--- config.mk ---
export PLATFORM = asap7
export DESIGN_NAME = mont_result_collector
export DESIGN_NICKNAME = d
export VERILOG_FILES = /design/src/rtl/mont_pkg.sv /design/src/rtl/mont_word_sub.sv /design/src/rtl/mont_result_collector.sv
export SDC_FILE = /design/constraint.sdc
export NUM_CORES = 1
export LEC_CHECK = 0
export BUFFER_PORTS_ARGS = -buffer_cell BUFx4_ASAP7_75t_R
export CAP_MARGIN = 10
export CELL_PAD_IN_SITES_DETAIL_PLACEMENT = 1
export CELL_PAD_IN_SITES_GLOBAL_PLACEMENT = 2
export CORE_MARGIN = 1.5
export CORE_UTILIZATION = 35
export CORNER = TC
export CTS_BUF_LIST = BUFx16f_ASAP7_75t_R
export CTS_CLUSTER_DIAMETER = 8
export DETAILED_ROUTE_END_ITERATION = 16
export PLACE_DENSITY_LB_ADDON = 0.12
export RECOVER_POWER = 25
export SYNTH_ARGS = -nofsm -noshare
export SYNTH_HDL_FRONTEND = slang
export SYNTH_SLANG_ARGS = --single-unit
export TNS_END_PERCENT = 100
--- constraint.sdc ---
# times in ps, capacitances in fF
create_clock -name clk -period 270 [get_ports clk]
set_clock_uncertainty 15 [all_clocks]
set_input_delay 54 -clock clk [delete_from_list [all_inputs] [get_ports clk]]
set_output_delay 54 -clock clk [all_outputs]
set_load 2 [all_outputs]
--- src/rtl/mont_pkg.sv ---
// Shared definitions for the Montgomery result collector: FSM states, default
// widths and the word-count derivation.
package mont_pkg;

  typedef enum logic [1:0] {
    ST_IDLE    = 2'd0,
    ST_COLLECT = 2'd1,
    ST_SUB     = 2'd2,
    ST_OUT     = 2'd3
  } state_e;

  localparam int DW_DEF = 12;
  localparam int W_DEF  = 6;

  // ceil((dw+1)/w): one spare bit so the redundant 2M-1 range fits
  function automatic int calc_nw(input int dw, input int w);
    return (dw + w) / w;
  endfunction

  localparam int NW_DEF = calc_nw(DW_DEF, W_DEF);

endpackage

--- src/rtl/mont_word_sub.sv ---
// One word of the borrow-chain subtract: {bout, d} = a - b - bin on w+1 bits.
module mont_word_sub #(
  parameter int w = 6
) (
  input  logic [w-1:0] a,
  input  logic [w-1:0] b,
  input  logic         bin,
  output logic [w-1:0] d,
  output logic         bout
);

  logic [w:0] full;

  assign full = {1'b0, a} - {1'b0, b} - {{w{1'b0}}, bin};
  assign d    = full[w-1:0];
  assign bout = full[w];

endmodule

--- src/rtl/mont_result_collector.sv ---
// Collects the word-serial Montgomery result S and optionally applies the
// final S >= M ? S-M : S reduction. Feature macro: MONT_FINAL_SUB_EN.
module mont_result_collector
  import mont_pkg::*;
#(
  parameter int dw = DW_DEF,
  parameter int w  = W_DEF,
  parameter int nw = NW_DEF
) (
  input  logic          clk,
  input  logic          rst,
  input  logic [dw-1:0] m_in,
  input  logic          s_valid,
  input  logic [w-1:0]  s_word,
  output logic          s_ready,
  output logic          res_valid,
  input  logic          res_ready,
  output logic [dw-1:0] res,
  output logic          res_sub
);

  localparam int SW = nw * w;
  localparam int CW = (nw > 1) ? $clog2(nw) : 1;
  localparam logic [CW-1:0] LAST = CW'(nw - 1);

  state_e          state_q, state_d;
  logic [CW-1:0]   cnt_q, cnt_d;
  logic [SW-1:0]   s_q, s_d;
  logic [dw-1:0]   res_q, res_d;
  logic            res_sub_q, res_sub_d;
  logic            res_valid_q, res_valid_d;

  logic [SW-1:0]   m_ext;
  logic [w-1:0]    sub_a, sub_b, sub_d;
  logic            sub_bin, sub_bout;

  assign m_ext = {{(SW - dw){1'b0}}, m_in};
  assign sub_a = s_q[cnt_q * w +: w];
  assign sub_b = m_ext[cnt_q * w +: w];

  // Single subtractor, stepped across the words by cnt_q during SUB
  mont_word_sub #(.w(w)) u_word_sub (
    .a    (sub_a),
    .b    (sub_b),
    .bin  (sub_bin),
    .d    (sub_d),
    .bout (sub_bout)
  );

`ifdef MONT_FINAL_SUB_EN
  logic [SW-1:0] diff_q, diff_d;
  logic          borrow_q, borrow_d;

  assign sub_bin = borrow_q;
`else
  logic unused_sub;

  assign sub_bin    = 1'b0;
  assign unused_sub = ^{sub_d, sub_bout};
`endif

  always_comb begin
    state_d     = state_q;
    cnt_d       = cnt_q;
    s_d         = s_q;
    res_d       = res_q;
    res_sub_d   = res_sub_q;
    res_valid_d = res_valid_q;
`ifdef MONT_FINAL_SUB_EN
    diff_d      = diff_q;
    borrow_d    = borrow_q;
`endif
    case (state_q)
      ST_IDLE, ST_COLLECT: begin
        if (s_valid) begin
          s_d[cnt_q * w +: w] = s_word;
          if (cnt_q == LAST) begin
            cnt_d = '0;
`ifdef MONT_FINAL_SUB_EN
            state_d  = ST_SUB;
            borrow_d = 1'b0;
`else
            state_d     = ST_OUT;
            res_d       = s_d[dw-1:0];
            res_sub_d   = 1'b0;
            res_valid_d = 1'b1;
`endif
          end else begin
            cnt_d   = cnt_q + 1'b1;
            state_d = ST_COLLECT;
          end
        end
      end
`ifdef MONT_FINAL_SUB_EN
      ST_SUB: begin
        diff_d[cnt_q * w +: w] = sub_d;
        borrow_d               = sub_bout;
        if (cnt_q == LAST) begin
          cnt_d       = '0;
          state_d     = ST_OUT;
          res_valid_d = 1'b1;
          // No final borrow means S >= M, so the difference is the result
          if (!sub_bout) begin
            res_d     = diff_d[dw-1:0];
            res_sub_d = 1'b1;
          end else begin
            res_d     = s_q[dw-1:0];
            res_sub_d = 1'b0;
          end
        end else begin
          cnt_d = cnt_q + 1'b1;
        end
      end
`endif
      ST_OUT: begin
        if (res_ready) begin
          res_valid_d = 1'b0;
          state_d     = ST_IDLE;
        end
      end
      default: state_d = ST_IDLE;
    endcase
  end

  always_ff @(posedge clk or posedge rst) begin
    if (rst) begin
      state_q     <= ST_IDLE;
      cnt_q       <= '0;
      s_q         <= '0;
      res_q       <= '0;
      res_sub_q   <= 1'b0;
      res_valid_q <= 1'b0;
`ifdef MONT_FINAL_SUB_EN
      diff_q      <= '0;
      borrow_q    <= 1'b0;
`endif
    end else begin
      state_q     <= state_d;
      cnt_q       <= cnt_d;
      s_q         <= s_d;
      res_q       <= res_d;
      res_sub_q   <= res_sub_d;
      res_valid_q <= res_valid_d;
`ifdef MONT_FINAL_SUB_EN
      diff_q      <= diff_d;
      borrow_q    <= borrow_d;
`endif
    end
  end

  assign s_ready   = (state_q == ST_IDLE) || (state_q == ST_COLLECT);
  assign res_valid = res_valid_q;
  assign res       = res_q;
  assign res_sub   = res_sub_q;

endmodule
Yosys cells after proc, flatten, opt, wreduce, memory -nomap -nowiden

Cells that the tools add are included.

Add/subtract/negate cells: 2
Multipliers: 1
Equality and inequality tests: 6
Shifts and indexed selects: 2
Mux-type cells: 10
Reductions and logical operators: 8

Operator list:

| kind                                                  | number |
|---|---|
| negation 5 -> 34 bit                                  | 1 |
| variable shift 6 x 34 -> 18 bit, first input constant | 1 |
| variable part select 6 x 34 -> 18 bit                 | 1 |
| bitwise mux 18 bit                                    | 1 |
| two-way mux 2 bit                                     | 4 |
| != test 2 bit, second input constant                  | 3 |
| == test 2 bit, second input constant                  | 2 |
| multiplier 2 x 2 -> 4 bit, second input constant      | 1 |
| one-hot mux 2 bit (2 select lines)                    | 1 |
| AND reduction 2 bit                                   | 2 |
| AND reduction 4 bit                                   | 1 |
| two-way mux 1 bit                                     | 3 |
| AND reduction 3 bit                                   | 1 |
| adder 2 x 1 -> 2 bit, second input constant           | 1 |
| == test 2 x 1 -> 1 bit, second input constant         | 1 |
| zero test 2 bit                                       | 1 |
| one-hot mux 1 bit (2 select lines)                    | 1 |
| nonzero test 2 bit                                    | 1 |
| OR reduction 2 bit                                    | 1 |
| logical OR 1 bit                                      | 1 |

Register bits after elaboration: 35
Input port bits: 22
Output and inout bits: 15
Logic and storage cells: 34

Depth between registers and ports, before layout

Gate-level depths: netlist of run 1.

Depth after elaboration: 4
Mapped depth: 5
Mapped depth without buffers: 3

Least setup slack after synthesis of run 1

Ideal clock, no wire load.

Path type: register to register
From: register cnt_q[0]
To: register res_q[0], in the netlist res[0]
Setup time: 28.5 ps
Arrival time: 188.2 ps
Data required time: 226.5 ps
Slack: 38.3 ps
Cell stages (with the launch flop): 6
Path buffers: 2
Period minus slack after synthesis: 231.7 ps
Cells stage by stage: DFFASRHQNx1 -> INVx2 -> OR3x1 -> BUFx3 -> BUFx12f -> AOI22x1

Cells in the longest elaborated chain, start to end: 4
Elaborated cells on any way between the ends: 7
Classes of those cells: add/sub: 1; mul: 1; eq/ne: 1; shift: 2; mux: 1; reduce/logical: 1

RTL lines:

| what                                                                                     | line                         | source |
|---|---|---|
| start: declaration                                                                       | mont_result_collector.sv:27  | `logic [CW-1:0] cnt_q, cnt_d;` |
| start signal: assignment                                                                 | mont_result_collector.sv:139 | `cnt_q <= cnt_d;` |
| multiplier 2 x 2 -> 4 bit                                                                | mont_result_collector.sv:76  | `s_d[cnt_q * w +: w] = s_word;` |
| negation 5 -> 34 bit                                                                     | mont_result_collector.sv:76  |  |
| variable part select 6 x 34 -> 18 bit or variable shift 6 x 34 -> 18 bit (tied branches) | mont_result_collector.sv:76  |  |
| bitwise mux 18 bit                                                                       | mont_result_collector.sv:76  |  |
| end signal: assignment                                                                   | mont_result_collector.sv:141 | `res_q <= res_d;` |
| end: declaration                                                                         | mont_result_collector.sv:29  | `logic [dw-1:0] res_q, res_d;` |

Several ways; a longest one is shown, not always the timed one.
A chain may end at the register's enable or synchronous reset.

Worst setup path in the final report of run 1

From: register state_q[1]
To: register s_q[11]

Cells in the longest elaborated chain, start to end: 3
Elaborated cells on any way between the ends: 4
Classes of those cells: eq/ne: 1; reduce/logical: 3

RTL lines:

| what                                                      | line                         | source |
|---|---|---|
| start: declaration                                        | mont_result_collector.sv:26  | `state_e state_q, state_d;` |
| start signal: assignment                                  | mont_result_collector.sv:138 | `state_q <= state_d;` |
| == test 2 x 1 -> 1 bit or zero test 2 bit (tied branches) | mont_result_collector.sv:73  | `case (state_q)` |
| OR reduction 2 bit (*)                                    | mont_result_collector.sv:73  |  |
| AND reduction 2 bit (no source line) (*)                  | --                           |  |
| end signal: assignment                                    | mont_result_collector.sv:129 | `s_q <= '0;` |
| end signal: assignment                                    | mont_result_collector.sv:140 | `s_q <= s_d;` |
| end: declaration                                          | mont_result_collector.sv:28  | `logic [SW-1:0] s_q, s_d;` |

Every way passes the cells marked *; elsewhere a longest branch is shown, timed or not.

==> results of run 1 <==
[worst max-delay path, delay by kind of cell (launching register included)]
kind             cells  cell delay (ps)
AO/OA/AOI/OAI        1               17
AND/OR/NAND/NOR      2              100
flip-flops           1               74
[per-layer routing]
metal,vias to the layer above,global-route usage [%]
M1,494,-
M2,729,9.08
M3,50,9.11
M4,16,2.01
M5,0,1.59
M6,0,0
M7,-,0
[cell type report]
cell class | count | share of cell area, %
Clock buffer | 5 | 6.16
Clock inverter | 3 | 0.672
Inverter | 25 | 4.31
Multi-Input combinational cell | 60 | 24.3
Sequential cell | 29 | 42.2
Tap cell | 54 | 6.04
Tie cell | 30 | 5.04
Timing Repair Buffer | 30 | 11.3
[metrics by stage]
step           util [%]  cell area, um2  setup WS, ps  std cells  hold slack [ps]
2_1_floorplan         -            20.8          38.3        153             39.8
6_report           48.0            26.1          43.1        236             30.8
3_3_place_gp       44.7            24.3          45.7        228             41.8
4_1_cts            48.0            26.1          43.0        236             30.1
3_5_place_dp       44.7            24.3          42.8        228             42.2
5_1_grt            48.0            26.1          36.3        236             29.4
[logic make-up after synthesis]
kind of cell	Yosys count
AO/OA/AOI/OAI	30
other	2
buffers and inverters	34
AND/OR/NAND/NOR	30
flip-flops	29
[worst paths after layout]
| path | slack [ps] | endpoint | start | cells past startpoint |
|---|---|---|---|---|
| max | 43 | s_q[11] | state_q[1] | 3 |
| min | 31 | s_q[3] | s_word[3] | 2 |
| max reg2reg | 43 | s_q[11] | state_q[1] | 3 |
| min reg2reg | 42 | res[6] | res[6] | 1 |
| max in group asynchronous | 158 | cnt_q[1] | rst | 3 |
| min in group asynchronous | 54 | res[1] | rst | 3 |
[cells in the final DEF (no fill, tap or decap), drive strengths merged]
cell / n
AO33: 1
OAI21: 2
TIEHI: 29
AND2: 1
NAND2: 1
AND4: 7
AOI22: 12
DFFASRHQN: 29
OA21: 1
OR3: 2
TIELO: 1
INV: 28
BUF: 35
AO21: 14
AND3: 13
NOR2: 6
[report_power, final]
part           total, uW  internal, uW  switching, uW
clock network        188           130           57.8
registers            267           219           47.7
logic                282           142            140
[cell usage after synthesis, drive strengths merged]
cell type / number
AND4: 7
INV: 25
AO21: 14
NAND2: 1
OR3: 2
BUF: 9
OA21: 1
TIELO: 1
AO33: 1
AND3: 13
OAI21: 2
DFFASRHQN: 29
AND2: 1
NOR2: 6
AOI22: 12
TIEHI: 1
[sequential cells by signal, summed over array words and instances, names as in the netlist]
signal / flops
s_q: 12
state_q: 2
cnt_q: 2
res: 12
res_valid: 1
==> flow_metrics.tcl, run 1 <==
set metrics [dict create \
    area_growth_pct 33.4 \
    grt_overflow 0 \
    endpoint_kind "flop" \
    final_nets 203 \
    setup_violations 0 \
    row_count 27 \
    cts.sinks 29 \
    initial_core_util_pct 36.0 \
    top_layer "M5" \
    drtPass1Iterations 3 \
    min_path_type "primary input to flop" \
    grt_pass1_wl_um 612 \
    dieArea_um2 110 \
    synth_area_um2 19.5 \
    clk_pin_slew_ps 10 \
    power.leakage_uw 0.0175 \
    irDropWorstVdd_uv 6010 \
    grt_util_all_layers_pct 4.47 \
    drt-m2-wl_um 151 \
    routed_via_density 5.46 \
    ys_ff_latch 29 \
    cts.path.max_buffers 2 \
    drtIter0Drc 11 \
    avgSynthCellArea_um2 0.156 \
    fin_setup_tns_ps 0 \
    regArea_um2 11.0 \
    grt_max_degree 30 \
    drc_errors 0 \
    synthSimpleGateAreaFrac_pct 14.5 \
    cts_setup_buffers 0 \
    synth.distinct_cells 21 \
    ys_top_cells_by_area "DFFASRHQNx1, AOI22x1, AND3x1" \
    ctsHoldBuffers 0 \
    synth_adder_area_share_pct 0 \
    cpMaxStageDelayCell "DFFASRHQNx1" \
    io_pins 37 \
    core_um2 54.3 \
    postRouteAntennaNets 0 \
    cts_root_buf "BUFx16f" \
    worstSetupPathType "flop to flop" \
    clkLatencyLatePin_ps 39 \
    finalPower_uw 737 \
    period_needed_ps 227 \
    period_share_pct 84.0 \
    cts_made_buffers 5 \
    dpl.hpwl_um 278 \
    wl_um 381 \
    cts_tree "built" \
    drv_cap 0 \
    synthXorXnorAreaFrac_pct 0 \
    ys_seq_area_share_pct 56.3 \
    htreeDepth 2 \
    grt_pass1_vias 1255 \
    grt_setup_unrepaired "false" \
    fp.dieW_um 10.5 \
    synth_comb_area_leader "compound AO/OA/AOI/OAI gates" \
    drive_gt1_share_pct 28.6 \
    multi_input_area_um2 6.33 \
    synth_top_area_share_pct 56.3 \
    dr_wl_m3_um 194 \
    wl_m4_um 22 \
    worstMarginPinSlew_ps 129 \
    fmaxAchievable_mhz 4410 \
    ctsResizeCount 0 \
    synth-compound-area-share_pct 17.9 \
    die_h_um 10.5 \
    synth_top_area_cell "DFFASRHQNx1" \
    powerDensity_nw_per_um2 28300 \
    relSlewSlack_pct 59.6 \
    place_congestion 0.486 \
    worst-path-max-fanout 20 \
    synth_warnings 1 \
    via_count 1289 \
    antennaDiodeCount 0 \
    cp.arrival_ps 232 \
    worstPathCellList "AND2x2 > AND4x2 > AO21x1" \
    fillers 341 \
    hold_viol_final 0 \
    finalMaxSlewViolations 0 \
    worst_ep_required_time_ps 275 \
    start_kind "flop" \
    syn_inst 125 \
    detail_route.wl_per_cell_um 1.61 \
    status "finished clean" \
    cpPeakStageDelay_ps 74 \
    io_buffer_count 23 \
]
Power figures use the tool's default switching activity.
==> run 2: changes to the inputs <==
Settings changed: ABC_AREA from default to 1, CORE_UTILIZATION 35 to 33.
Clock period 270 ps to 195 ps, I/O delays scaled along.
==> run 2 against run 1 <==
The flow now finishes with violations (negative setup slack). First-iteration DRC count up 150%. Synthesized area up 22%. Global-route usage up 0.25 points. Largest cell class unchanged.
==> flow_metrics.tcl, run 2 <==
set metrics [dict create \
    ctsHoldBuffers 0 \
    htreeDepth 2 \
    relSlewSlack_pct 58.7 \
    grt_pass1_vias 1606 \
    antennaDiodeCount 0 \
    cts_made_buffers 5 \
    grt_util_all_layers_pct 4.73 \
    grt_max_degree 30 \
    final_nets 258 \
    worst-path-max-fanout 6 \
    hold_viol_final 0 \
    postRouteAntennaNets 0 \
    min_path_type "primary input to flop" \
    cp.arrival_ps 220 \
    drc_errors 0 \
    async_reset_ff_share_pct 100 \
    place_congestion 0.506 \
    reg2regPathDepth 6 \
    rrSetupSlack_ps -18 \
    synth_area_um2 23.8 \
    synthTopCellsByCount "OAI21x1, DFFASRHQNx1, INVx1" \
    detail_route.wl_per_cell_um 1.62 \
    routed_via_density 5.44 \
    avgSynthCellArea_um2 0.146 \
    area_growth_pct 36.7 \
    final_util_pct 47.6 \
    grt_setup_unrepaired "true" \
    drv_cap 0 \
    fillers 446 \
    worstMarginPinSlew_ps 132 \
    core_um2 68.2 \
    layout_common_cells "OAI21x1, DFFASRHQNx1, TIEHIx1" \
    initial_core_util_pct 34.9 \
    power.leakage_uw 0.0239 \
    powerDensity_nw_per_um2 38900 \
    ys_ff_latch 29 \
    crit_family "simple AND/OR/NAND/NOR gates" \
    period_share_pct 109 \
    regArea_um2 11.0 \
    path_depth 6 \
    clk_pin_slew_ps 9 \
    cpMaxStageDelayCell "DFFASRHQNx1" \
    io_pins 37 \
    synth_top_area_share_pct 46.2 \
    ys_seq_area_share_pct 46.2 \
    via_count 1617 \
    irDropWorstVdd_uv 7560 \
    drtPass1Iterations 2 \
    cts.path.max_buffers 2 \
    fmaxAchievable_mhz 4700 \
    worst_ep_required_time_ps 202 \
    cts.sinks 29 \
    finalMaxSlewViolations 0 \
    synth_ff_type "DFFASRHQNx1" \
    ys_top_cells_by_area "DFFASRHQNx1, OAI21x1, NOR2x1" \
    io_buffer_count 23 \
    layout_commonest_cell "OAI21x1" \
    drive_gt1_share_pct 30.8 \
    endpoint_kind "flop" \
    wl_um 480 \
    synth_top_area_cell "DFFASRHQNx1" \
    fp.dieW_um 11.5 \
    cts_root_buf "BUFx16f" \
    synth_warnings 1 \
    layout_setup_ws_ps -17.8 \
    synth.most_common_cell "OAI21x1" \
    start_kind "flop" \
    multi_input_area_um2 10.6 \
    synth.distinct_cells 19 \
    path_buf_inv 2 \
    dieArea_um2 132 \
    clkLatencyLatePin_ps 39 \
    grt_pass1_wl_um 807 \
    setup_violations 27 \
    r2r_start "cnt_q[1]" \
    worstPathCellList "BUFx6f > INVx5 > NOR2x2 > NAND2x1 > NAND2x1 > OA21x2" \
    status "finished, violations left" \
    cpPeakStageDelay_ps 56 \
    endpoint "s_q[11]" \
    cp_common_cell "NAND2x1" \
    rr_endpoint "s_q[11]" \
    syn_inst 163 \
    dpl_worst_slack_ps -20.3 \
    cts_tree "built" \
    worstSetupPathType "flop to flop" \
    violations "negative setup slack" \
    drtIter0Drc 27 \
    period_needed_ps 213 \
    die_h_um 11.5 \
    dpl.hpwl_um 346 \
    crit_start "cnt_q[1]" \
    grt_overflow 0 \
    row_count 30 \
]
[run 2: cell count changes in the layout (fill, tap and decap cells not counted), sizes merged, moves of 12 or more]
cell	change
OAI21	+29
AND3	-13
BUF	+15
AOI22	-12
NAND2	+19
NOR2	+17
[run 2: layer usage]
layer / routed length [um] / part of all wire (%) / vias up / global-route usage, %
M1: - / - / 623 / -
M2: 206 / 43 / 923 / 10.5
M3: 235 / 49 / 56 / 9.24
M4: 23 / 4.8 / 15 / 1.79
M5: 15 / 3.1 / 0 / 1.51
M6: 0 / 0 / 0 / 0
M7: 0 / 0 / - / 0
[run 2: worst register-to-register path: cells and delay by family (launching register included)]
family                 cells  stage delay [ps]
AO/OA/AOI/OAI              1               23
AND/OR/NAND/NOR            3               63
flip-flops                 1               56
buffers and inverters      2               39
[run 2: logic make-up after synthesis]
kind of cell / after synthesis / share of synthesized area, %
flops: 29 / 46.2
compound gates: 54 / 24.5
buf+inv: 34 / 10.7
other cells: 2 / 0.368
simple gates: 44 / 18.1
[run 2: layout make-up]
cell class | count | share of cell area [%]
clock buffers | 5 | 4.93
multi-input cells | 99 | 32.5
tie cells | 30 | 4.04
flip-flops and latches | 29 | 33.8
repair buffers | 45 | 14.8
well taps | 60 | 5.38
clock inverters | 3 | 0.404
inverters | 26 | 4.17
[run 2: what timing repair did]
item / CTS / global route
endpoints found under the setup margin: 27 / 35
pin swaps: 11 / 8
setup buffers: 4 / 4
resized for setup: 8 / 9
cloned: 1 / 0
[run 2: power by group]
group / switching, uW / internal, uW / leakage [uW] / total [uW]
sequential: 58.4 / 294 / 0.00504 / 353
combinational: 350 / 305 / 0.0162 / 655
clock: 79.4 / 179 / 0.00263 / 259
total: 488 / 778 / 0.0239 / 1270
[run 2: worst min-delay path by stage]
stage / startpoint / end / slack, ps / cells past startpoint
after detailed placement: res_valid / res_valid / 42 / 1
after CTS: s_word[0] / res[0] / 17 / 3
after global placement: res_valid / res_valid / 42 / 1
after global routing: s_word[2] / res[2] / 19 / 3
after floorplan: s_word[5] / res[11] / 32 / 2
final: s_word[0] / res[0] / 18 / 3
[run 2: per-stage QoR]
| step | cells | TNS [ps] | instance area [um2] | power [uW] | hold slack [ps] |
|---|---|---|---|---|---|
| 2_1_floorplan | 191 | -591 | 25.2 | 821 | 31.8 |
| 3_3_place_gp | 280 | -316 | 29.4 | 937 | 41.8 |
| 3_5_place_dp | 280 | -367 | 29.4 | 950 | 42.2 |
| 4_1_cts | 293 | -250 | 31.9 | 1250 | 17.1 |
| 5_1_grt | 297 | -399 | 32.5 | 1320 | 18.8 |
| 6_report | 297 | -260 | 32.5 | 1270 | 18.1 |
